File: src/rtl/module_uart_tx_pkg.sv
// Shared types and widths for the UART transmit path.
package pkg_uart;

    typedef enum logic [2:0] {
        TX_IDLE,
        TX_START,
        TX_DATA,
        TX_PARITY,
        TX_STOP
    } tx_state_t;

    localparam int UART_DATA_W   = 8;
    localparam int UART_BITIDX_W = 3;

endpackage

File: src/rtl/module_uart_tx_baud_tick.sv
// Bit-period counter: counts 0..CLKS_PER_BIT-1 while enabled and flags the last
// cycle (tick_o) and the one before it (pre_tick_o) so callers can register end-of-bit events.
module module_baud_tick #(
    parameter int CLKS_PER_BIT = 10416
) (
    input  logic clk_i,
    input  logic rst_i,
    input  logic clr_i,
    input  logic en_i,
    output logic tick_o,
    output logic pre_tick_o
);

    localparam int CNT_W = (CLKS_PER_BIT > 2) ? $clog2(CLKS_PER_BIT) : 1;

    logic [CNT_W-1:0] cnt;

    assign tick_o     = (cnt == CNT_W'(CLKS_PER_BIT - 1));
    assign pre_tick_o = (cnt == CNT_W'(CLKS_PER_BIT - 2));

    always_ff @(posedge clk_i) begin
        if (rst_i) begin
            cnt <= '0;
        end else if (clr_i) begin
            cnt <= '0;
        end else if (en_i) begin
            cnt <= tick_o ? '0 : cnt + CNT_W'(1);
        end
    end

endmodule

File: src/rtl/module_uart_tx.sv
// UART 8N1 transmit serializer; define UART_TX_PARITY_EN to insert a parity bit
// (even/odd chosen by PARITY_ODD) between D7 and the stop bit.
module module_uart_tx
    import pkg_uart::*;
#(
    parameter int CLKS_PER_BIT = 10416,
    parameter int PARITY_ODD   = 0
) (
    input  logic                   clk_i,
    input  logic                   rst_i,
    input  logic                   send_i,
    input  logic [UART_DATA_W-1:0] data_i,
    output logic                   tx_o,
    output logic                   busy_o,
    output logic                   done_o
);

`ifdef UART_TX_PARITY_EN
    localparam bit PAR_EN = 1'b1;
`else
    localparam bit PAR_EN = 1'b0;
`endif

    tx_state_t                state, state_nxt;
    logic [UART_DATA_W-1:0]   sr, sr_nxt;
    logic [UART_BITIDX_W-1:0] idx, idx_nxt;
    logic                     par, par_nxt;
    logic                     tx_nxt, busy_nxt, done_nxt;
    logic                     clr, tick, pre_tick;

    module_baud_tick #(
        .CLKS_PER_BIT(CLKS_PER_BIT)
    ) u_baud (
        .clk_i     (clk_i),
        .rst_i     (rst_i),
        .clr_i     (clr),
        .en_i      (state != TX_IDLE),
        .tick_o    (tick),
        .pre_tick_o(pre_tick)
    );

    // Outputs are computed one cycle ahead so tx_o/busy_o/done_o come straight from flops.
    always_comb begin
        state_nxt = state;
        sr_nxt    = sr;
        idx_nxt   = idx;
        par_nxt   = par;
        tx_nxt    = tx_o;
        busy_nxt  = busy_o;
        done_nxt  = 1'b0;
        clr       = 1'b0;
        case (state)
            TX_IDLE: begin
                tx_nxt   = 1'b1;
                busy_nxt = 1'b0;
                if (send_i) begin
                    sr_nxt    = data_i;
                    idx_nxt   = '0;
                    par_nxt   = (PARITY_ODD != 0) ? ~^data_i : ^data_i;
                    clr       = 1'b1;
                    state_nxt = TX_START;
                    tx_nxt    = 1'b0;
                    busy_nxt  = 1'b1;
                end
            end
            TX_START: begin
                if (tick) begin
                    state_nxt = TX_DATA;
                    tx_nxt    = sr[0];
                end
            end
            TX_DATA: begin
                if (tick) begin
                    sr_nxt = sr >> 1;
                    if (idx == UART_BITIDX_W'(UART_DATA_W - 1)) begin
                        state_nxt = PAR_EN ? TX_PARITY : TX_STOP;
                        tx_nxt    = PAR_EN ? par : 1'b1;
                    end else begin
                        idx_nxt = idx + UART_BITIDX_W'(1);
                        tx_nxt  = sr[1];
                    end
                end
            end
            TX_PARITY: begin
                if (tick) begin
                    state_nxt = TX_STOP;
                    tx_nxt    = 1'b1;
                end
            end
            TX_STOP: begin
                done_nxt = pre_tick;
                if (tick) begin
                    state_nxt = TX_IDLE;
                    tx_nxt    = 1'b1;
                    busy_nxt  = 1'b0;
                end
            end
            default: begin
                state_nxt = TX_IDLE;
                tx_nxt    = 1'b1;
                busy_nxt  = 1'b0;
            end
        endcase
    end

    always_ff @(posedge clk_i) begin
        if (rst_i) begin
            state  <= TX_IDLE;
            sr     <= '0;
            idx    <= '0;
            par    <= 1'b0;
            tx_o   <= 1'b1;
            busy_o <= 1'b0;
            done_o <= 1'b0;
        end else begin
            state  <= state_nxt;
            sr     <= sr_nxt;
            idx    <= idx_nxt;
            par    <= par_nxt;
            tx_o   <= tx_nxt;
            busy_o <= busy_nxt;
            done_o <= done_nxt;
        end
    end

endmodule

File: config.mk
export PLATFORM = asap7
export DESIGN_NAME = module_uart_tx
export DESIGN_NICKNAME = d
export VERILOG_FILES = /design/src/rtl/module_uart_tx_pkg.sv /design/src/rtl/module_uart_tx_baud_tick.sv /design/src/rtl/module_uart_tx.sv
export SDC_FILE = /design/constraint.sdc
export NUM_CORES = 1
export LEC_CHECK = 0
export ABC_AREA = 1
export BUFFER_PORTS_ARGS = -buffer_cell BUFx4_ASAP7_75t_R
export CAP_MARGIN = 0
export CORE_MARGIN = 1
export CORE_UTILIZATION = 25
export CORNER = BC
export DETAILED_ROUTE_END_ITERATION = 8
export GPL_TIMING_DRIVEN = 1
export PLACE_DENSITY_LB_ADDON = 0.15
export SYNTH_ARGS = -nofsm -noshare
export SYNTH_HDL_FRONTEND = slang
export SYNTH_SLANG_ARGS = --single-unit
File: constraint.sdc
# times in ps, capacitances in fF
create_clock -name clk_i -period 220 [get_ports clk_i]
set_input_delay 44 -clock clk_i [delete_from_list [all_inputs] [get_ports clk_i]]
set_output_delay 44 -clock clk_i [all_outputs]
set_load 2 [all_outputs]
==> results of run 1 <==
-- synth_stat cells (all sizes together), types with 2 or more instances --
cell and number:
AND2 8, AND3 11, AO21 16, AOI21 16, AOI211 4, BUF 5, DFFHQN 31, INV 28
NAND2 28, NAND3 3, NOR2 33, NOR3 2, OA21 4, OAI21 13, XOR2 2
-- layout make-up --
cell class,count,area [µm²]
clock buffer,8,0.671
multi-input combinational,143,15.0
sequential,31,9.04
inverter,28,1.24
fill,478,70.6
tap,74,2.16
timing repair buffer,22,2.23
-- stage by stage --
stage	utilization [%]	area (µm²)	setup slack [ps]	cells
after floorplan	-	25.7	14.2	207
after global placement	29.4	29.6	19.3	298
after detailed placement	29.4	29.6	20.7	298
after CTS	30.0	30.3	18.7	306
after global routing	30.0	30.3	11.1	306
final	30.0	30.3	21.9	306
-- sequential cells by signal, summed over array words and instances (netlist names) --
signal	cells
state	3
idx	3
done_o	1
u_baud.cnt	14
busy_o	1
sr	8
tx_o	1
-- logic make-up after synthesis --
| logic type | after synthesis | synth area share, % |
|---|---|---|
| buffers and inverters | 33 | 6.63 |
| DFF | 31 | 35.1 |
| xor gates and xnor gates | 3 | 1.93 |
| AOI/OAI and AO/OA | 54 | 23.5 |
| and+or+nand+nor | 86 | 32.8 |
-- final timing paths --
path / start / endpoint / slack, ps / cells past startpoint
worst max-delay path: u_baud.cnt[0] / busy_o / 22 / 7
worst min-delay path: rst_i / idx[1] / 19 / 2
worst max register to register: u_baud.cnt[0] / busy_o / 22 / 7
worst min register to register: idx[2] / idx[2] / 37 / 1
-- metal layers --
layer  GRT usage (%)  up-vias  wire length (µm)
M7                 0        -                 0
M6                 0        0                 0
M5              1.45        0                12
M4              1.29       14                16
M3              7.43       32               197
M2              8.54      861               193
M1                 -      712                 -
-- where the power goes --
part / total, µW / internal, µW / switching [µW]
logic: 112 / 46.8 / 65.0
registers: 242 / 230 / 11.2
clock network: 134 / 58.1 / 76.4
total: 488 / 335 / 153
==> flow_metrics.tcl, run 1 <==
set metrics [dict create \
    synth.area.top_cells "DFFHQNx1 35%, NOR2x1 9.9%, NAND2x1 8.2%" \
    vias 1619 \
    antenna_cells 0 \
    fp.dieW_um 12.1 \
    vias_per_cell 5.29 \
    clk_pin_slew_ps 23 \
    drtAntennaViolNets 0 \
    critPathKind "flop to flop" \
    grt_pass1_wl_um 726 \
    cts_buffers 5 \
    setup_violations 0 \
    maxCapViolations 0 \
    syn_to_final_growth_pct 17.9 \
    finalCritPeriodShare_pct 90.0 \
    grt_max_degree 18 \
    peakVddDrop_uv 3200 \
    portBuffers 13 \
    postSynthCellCount 207 \
    dpl.hpwl_um 331 \
    crit_arrival_ps 226 \
    nets 242 \
    drtPass1Iterations 2 \
    ys_seq_elements 31 \
    cts_tree "built" \
    wl_per_cell_um 1.37 \
    drt-total-wl_um 420 \
    hold_slack_ps 19.4 \
    cpLargestDelayFamily "simple AND/OR/NAND/NOR gates" \
    synth_ff_type "DFFHQNx1" \
    initial_utilization_pct 25.5 \
    tns_ps 0 \
    worst_pin_slew_ps 58.3 \
    drcViolationCount 0 \
    end_kind "flop" \
    synth_nets 218 \
    cts_hold_buffers 0 \
    drt_iter0_markers 11 \
    p_leak_uw 0.0171 \
    crit_fanout 8 \
    rsz0062_at_grt "no" \
    yosysSeqAreaShare_pct 35.1 \
    ys_async_sr_fraction_pct 0 \
    synth_area_um2 25.7 \
    grt_usage_pct 3.82 \
    fin_skew_ps 2.83 \
    finalMaxSlewViolations 0 \
    die_h_um 12.1 \
    drive_above_1_share_pct 22.8 \
    htreeDepth 2 \
    post-cts-setup-buffers 0 \
    yosys_warnings 1 \
    cp-start-kind "flop" \
    cts_resized 0 \
    period_minus_slack_ps 198 \
    synth_cell_types 24 \
    place_congestion 0.501 \
    finalHoldViolations 0 \
    clock_sinks 31 \
    final_cell_mix "31 x DFFHQNx1, 29 x NOR2x1, 27 x INVx1" \
    syn_avg_cell_area_um2 0.124 \
    critPathSlowestCell "DFFHQNx1" \
    critical_path.max_stage_delay_ps 51 \
    num_io_pins 14 \
    crit_chain "NOR2x1, NAND2x1, NOR2x1, NAND2x1, NAND2x1, AO21x1, AOI21x1" \
    cp.required_ps 248 \
    overflow 0 \
    relSlewSlack_pct 81.8 \
    coreArea_um2 101 \
    clock-root-buffer "BUFx2" \
    fin_total_pwr_uw 488 \
    min_path_type "primary input to flop" \
    max_freq_mhz 5050 \
    grt_pass1_vias 1642 \
    final_common_cell "DFFHQNx1" \
    pwr_density_cell_nw_per_um2 16100 \
    design.die.area_um2 147 \
    yosysTopAreaCell "DFFHQNx1" \
    clock_path_buffers 2 \
    rows 37 \
    insertion_delay_ps 38 \
    cp.buffers_inverters 0 \
    synth_top_cell_area_share_pct 35.1 \
    status "finished clean" \
    path_common_cell "NAND2x1" \
]
Power figures use the tool's default switching activity.
==> run 2: changes to the inputs <==
--- a/config.mk
+++ b/config.mk
@@ -5,9 +5,10 @@
 export SDC_FILE = /design/constraint.sdc
 export NUM_CORES = 1
 export LEC_CHECK = 0
-export ABC_AREA = 1
+export ABC_AREA = 0
 export BUFFER_PORTS_ARGS = -buffer_cell BUFx4_ASAP7_75t_R
 export CAP_MARGIN = 0
+export CORE_ASPECT_RATIO = 0.75
 export CORE_MARGIN = 1
 export CORE_UTILIZATION = 25
 export CORNER = BC
==> flow_metrics.tcl, run 2 <==
set metrics [dict create \
    end_kind "flop" \
    grt_pass1_vias 1559 \
    finalHoldViolations 0 \
    vias_per_cell 6.00 \
    yosys_warnings 1 \
    fin_total_pwr_uw 527 \
    postLayoutCoreUtil_pct 31.1 \
    m4WireLength_um 22 \
    clock-root-buffer "BUFx4" \
    fin_skew_ps 2.08 \
    synth_area_um2 22.7 \
    r2r-start "u_baud.cnt[1]" \
    drtPass1Iterations 4 \
    max_freq_mhz 4700 \
    antenna_cells 0 \
    period_minus_slack_ps 213 \
    path_common_cell "OR4x1" \
    cts_hold_buffers 0 \
    relSlewSlack_pct 87.3 \
    wl_m2_um 214 \
    synth_cell_types 30 \
    drcViolationCount 0 \
    peakVddDrop_uv 5100 \
    regMostFlops "u_baud.cnt" \
    final_cell_mix "31 x DFFHQNx1, 23 x INVx1, 18 x BUFx4, 18 x BUFx3, 14 x NAND2x1" \
    synth_ff_type "DFFHQNx1" \
    rows 30 \
    cp.required_ps 251 \
    critPathSlowestCell "DFFHQNx1" \
    drt-total-wl_um 435 \
    nets 218 \
    htreeDepth 2 \
    ys_async_sr_fraction_pct 0 \
    top_regs "u_baud.cnt x14, sr x8" \
    coreArea_um2 88.8 \
    syn_avg_cell_area_um2 0.129 \
    drt_iter0_markers 35 \
    synth_most_common_cell "DFFHQNx1" \
    post-cts-setup-buffers 0 \
    place_congestion 0.501 \
    synth_top_cell_area_share_pct 39.8 \
    finalCritPeriodShare_pct 96.7 \
    finalMaxSlewViolations 0 \
    cts_tree "built" \
    fp.dieW_um 13.0 \
    grt_pass1_wl_um 707 \
    setup_slack_ps 7.30 \
    clock_sinks 31 \
    final_area_um2 27.6 \
    overflow 0 \
    crit_chain "OR4x1, OR5x1, BUFx3, OA21x2, OR4x1, AOI21x1" \
    postSynthCellCount 176 \
    synth.area.top_cells "DFFHQNx1 40%, NAND2x1 5.4%, AND3x1 4.6%" \
    stdcell_count 268 \
    synthTopCellsByCount "31 x DFFHQNx1, 23 x INVx1, 14 x NAND2x1" \
    ys_seq_elements 31 \
    min_path_type "primary input to flop" \
    cp-startpoint "u_baud.cnt[1]" \
    clock_path_buffers 2 \
    yosysTopAreaCell "DFFHQNx1" \
    drive_above_1_share_pct 35.1 \
    critPathKind "flop to flop" \
    num_io_pins 14 \
    crit_fanout 6 \
    final_common_cell "DFFHQNx1" \
    post-place-ws_ps 1.97 \
    critical_path.max_stage_delay_ps 46 \
    synth_nets 187 \
    grt_usage_pct 4.23 \
    status "finished clean" \
    largest_register_ffs 14 \
    maxCapViolations 0 \
    min_from "rst_i" \
    vias 1608 \
    initial_utilization_pct 25.5 \
    setup_violations 0 \
    worst_pin_slew_ps 40.7 \
    clk_pin_slew_ps 15 \
    drtAntennaViolNets 0 \
    yosysSeqAreaShare_pct 39.8 \
    insertion_delay_ps 40 \
    pwr_density_cell_nw_per_um2 19100 \
    dr_wl_m3_um 185 \
    cp-start-kind "flop" \
    cts_resized 0 \
    syn_to_final_growth_pct 21.5 \
    die_h_um 10.2 \
    dpl.hpwl_um 313 \
    portBuffers 13 \
    design.die.area_um2 133 \
    dp_cells 257 \
    placed_cell_area_um2 26.4 \
    rsz0062_at_grt "no" \
    p_leak_uw 0.0172 \
    grt_max_degree 17 \
    crit_arrival_ps 244 \
    cts_buffers 5 \
    wl_per_cell_um 1.62 \
]
[run 2: worst max-delay path: cells and delay by family (launching register included)]
family,cells,cell delay [ps]
buffers and inverters,1,19
AND/OR/NAND/NOR,3,104
flip-flops,1,46
AO/OA/AOI/OAI,2,33
[run 2: final cells by class]
cell class | instances | area, µm²
Tap cell | 60 | 1.75
Multi-Input combinational cell | 115 | 12.0
Sequential cell | 31 | 9.04
Inverter | 23 | 1.01
Timing Repair Buffer | 31 | 2.90
Fill cell | 439 | 61.2
Clock buffer | 8 | 0.889
[run 2: power breakdown]
part	switching [µW]	internal [µW]
Sequential	10.4	233
Clock	74.3	96.4
Combinational	55.4	57.8
[run 2: routing by layer]
| layer | part of all wire (%) | up-vias | global-route usage [%] |
|---|---|---|---|
| M7 | 0 | - | 0 |
| M6 | 0 | 0 | 0 |
| M5 | 3.0 | 0 | 1.46 |
| M4 | 5.1 | 16 | 1.24 |
| M3 | 43 | 57 | 7.24 |
| M2 | 49 | 857 | 10.8 |
| M1 | - | 678 | - |
[run 2: worst paths after layout]
kind | slack (ps) | cells after the start | endpoint
worst max-delay path | 7 | 6 | state[2]
worst min-delay path | 22 | 2 | state[2]
worst max register to register | 7 | 6 | state[2]
worst min register to register | 39 | 1 | idx[2]
[run 2: cells by family (layout without fill, tap and decap cells)]
kind of cell	count (synthesis)	after routing	synth area share, %
and+or+nand+nor	75	76	30.8
buffers and inverters	31	62	7.71
DFF	31	31	39.8
AOI/OAI and AO/OA	34	34	18.1
xor gates and xnor gates	5	5	3.53
[run 2: per-stage QoR]
stage | TNS, ps | hold WS (ps)
final | 0 | 21.8
after global routing | 0 | 21.2
after CTS | 0 | 20.4
after detailed placement | 0 | 38.4
after global placement | 0 | 38.2
after floorplan | -10.3 | 36.1
==> run 3: changes to the inputs <==
--- a/config.mk
+++ b/config.mk
@@ -10,11 +10,12 @@
 export CAP_MARGIN = 0
 export CORE_ASPECT_RATIO = 0.75
 export CORE_MARGIN = 1
-export CORE_UTILIZATION = 25
+export CORE_UTILIZATION = 59
 export CORNER = BC
 export DETAILED_ROUTE_END_ITERATION = 8
 export GPL_TIMING_DRIVEN = 1
 export PLACE_DENSITY_LB_ADDON = 0.15
+export SLEW_MARGIN = 30
 export SYNTH_ARGS = -nofsm -noshare
 export SYNTH_HDL_FRONTEND = slang
 export SYNTH_SLANG_ARGS = --single-unit
==> flow_metrics.tcl, run 3 (synthesis gave the netlist of run 2 again) <==
set metrics [dict create \
    rsz0062_at_grt "no" \
    peakVddDrop_uv 4460 \
    fin_total_pwr_uw 456 \
    post-place-ws_ps 2.98 \
    dpl.hpwl_um 292 \
    p_sw_share_pct 28.6 \
    clock_sinks 31 \
    status "finished clean" \
    die_h_um 7.37 \
    drtPass1Iterations 4 \
    m4WireLength_um 35 \
    nets 214 \
    drcViolationCount 0 \
    clock-root-buffer "BUFx2" \
    fin_skew_ps 2.48 \
    pwr-share-seq_pct 53.2 \
    rows 19 \
    drive_above_1_share_pct 33.7 \
    critPathKind "flop to flop" \
    p_sw_uw 130 \
    dp_cells 232 \
    wl_per_cell_um 1.59 \
    setup_violations 0 \
    cp.required_ps 245 \
    antenna_cells 0 \
    grt_pass1_vias 1576 \
    stdcell_count 240 \
    finalHoldViolations 0 \
    coreArea_um2 36.6 \
    clock_path_buffers 2 \
    period_minus_slack_ps 213 \
    top_regs "u_baud.cnt x14, sr x8" \
    final_area_um2 26.1 \
    wl_m2_um 153 \
    tns_ps 0 \
    critPathSlowestCell "DFFHQNx1" \
    pwr_density_cell_nw_per_um2 17400 \
    max_freq_mhz 4700 \
    intPower_uw 325 \
    design.die.area_um2 67.5 \
    p_leak_uw 0.0163 \
    dr_wl_m3_um 184 \
    final_common_cell "DFFHQNx1" \
    place_congestion 0.516 \
    cts_resized 0 \
    htreeDepth 2 \
    cp-start-kind "flop" \
    clkPwrFrac_pct 22.4 \
    drt-total-wl_um 381 \
    clk_pin_slew_ps 20 \
    cts_tree "built" \
    drt_iter0_markers 31 \
    cp.buffers_inverters 0 \
    vias_per_cell 6.83 \
    crit_arrival_ps 238 \
    finalCritPeriodShare_pct 96.7 \
    combPwrFrac_pct 24.4 \
    grt_usage_pct 7.44 \
    placed_cell_area_um2 25.5 \
    crit_chain "OR4x1, OR5x1, OR3x2, OR5x1, OAI21x1" \
    fp.dieW_um 9.16 \
    portBuffers 13 \
    crit_fanout 13 \
    worst_pin_slew_ps 39.6 \
    min_path_type "primary input to flop" \
    setup_slack_ps 7.30 \
    maxCapViolations 0 \
    grt_pass1_wl_um 649 \
    end_kind "flop" \
    relSlewSlack_pct 87.6 \
    largest_register_ffs 14 \
    regMostFlops "u_baud.cnt" \
    grt_max_degree 17 \
    path_common_cell "OR5x1" \
    syn_to_final_growth_pct 15.2 \
    finalMaxSlewViolations 0 \
    num_io_pins 14 \
    cpLargestDelayFamily "simple AND/OR/NAND/NOR gates" \
    ff2ff_setup_slack_ps 7 \
    drtAntennaViolNets 0 \
    cts_buffers 5 \
    vias 1638 \
    overflow 0 \
    final_cell_mix "31 x DFFHQNx1, 23 x INVx1, 15 x BUFx3" \
    critical_path.max_stage_delay_ps 42 \
    initial_utilization_pct 62.0 \
    insertion_delay_ps 36 \
]
## run 3: changes by cell type in the layout (fill, tap and decap cells not counted), sizes merged
| cell | previous run | this run |
|---|---|---|
| OR3 | 11 | 10 |
| BUF | 39 | 34 |
## run 3: worst register-to-register path, stage by stage, from the launching register on
cell	delay, ps
DFFHQNx1	42
OR4x1	37
OR5x1	35
OR3x2	41
OR5x1	41
OAI21x1	7
## run 3: metrics by stage
stage	hold WS (ps)	utilization, %
final	24.2	71.5
after detailed placement	38.7	69.8
after global routing	22.3	71.5
after CTS	22.1	71.0
after global placement	37.3	69.8
after floorplan	36.1	-
## run 3: final timing paths
check	from	endpoint	depth (start not counted)
setup reg to reg	u_baud.cnt[2]	idx[2]	5
hold reg to reg	idx[2]	idx[2]	1
hold / removal	rst_i	state[2]	2
setup / recovery	u_baud.cnt[2]	idx[2]	5
## run 3: layout make-up
class / instances / area [µm²]
multi-input combinational: 114 / 11.9
fill: 202 / 10.4
sequential: 31 / 9.04
timing repair buffer: 28 / 2.64
tap: 38 / 1.11
inverter: 23 / 1.01
clock buffer: 6 / 0.437
## run 3: repair_timing
| action | CTS | global route |
|---|---|---|
| setup buffers | 0 | 2 |
| hold buffers | 0 | 0 |
| setup endpoints to repair | 0 | 2 |
## run 3: power groups by stage
stage                     logic, µW  registers (µW)  clock network, µW
after floorplan                89.2             251                  0
after global placement          109             251                  0
after detailed placement        110             251                  0
after CTS                       110             243                103
after global routing            116             243                109
final                           111             243                102
## run 3: metal layers
layer / track usage, % / vias up / part of all wire [%]
M1: - / 666 / -
M2: 16.0 / 870 / 40
M3: 15.3 / 87 / 48
M4: 2.66 / 15 / 9.2
M5: 2.05 / 0 / 2.1
M6: 0 / 0 / 0
M7: 0 / - / 0
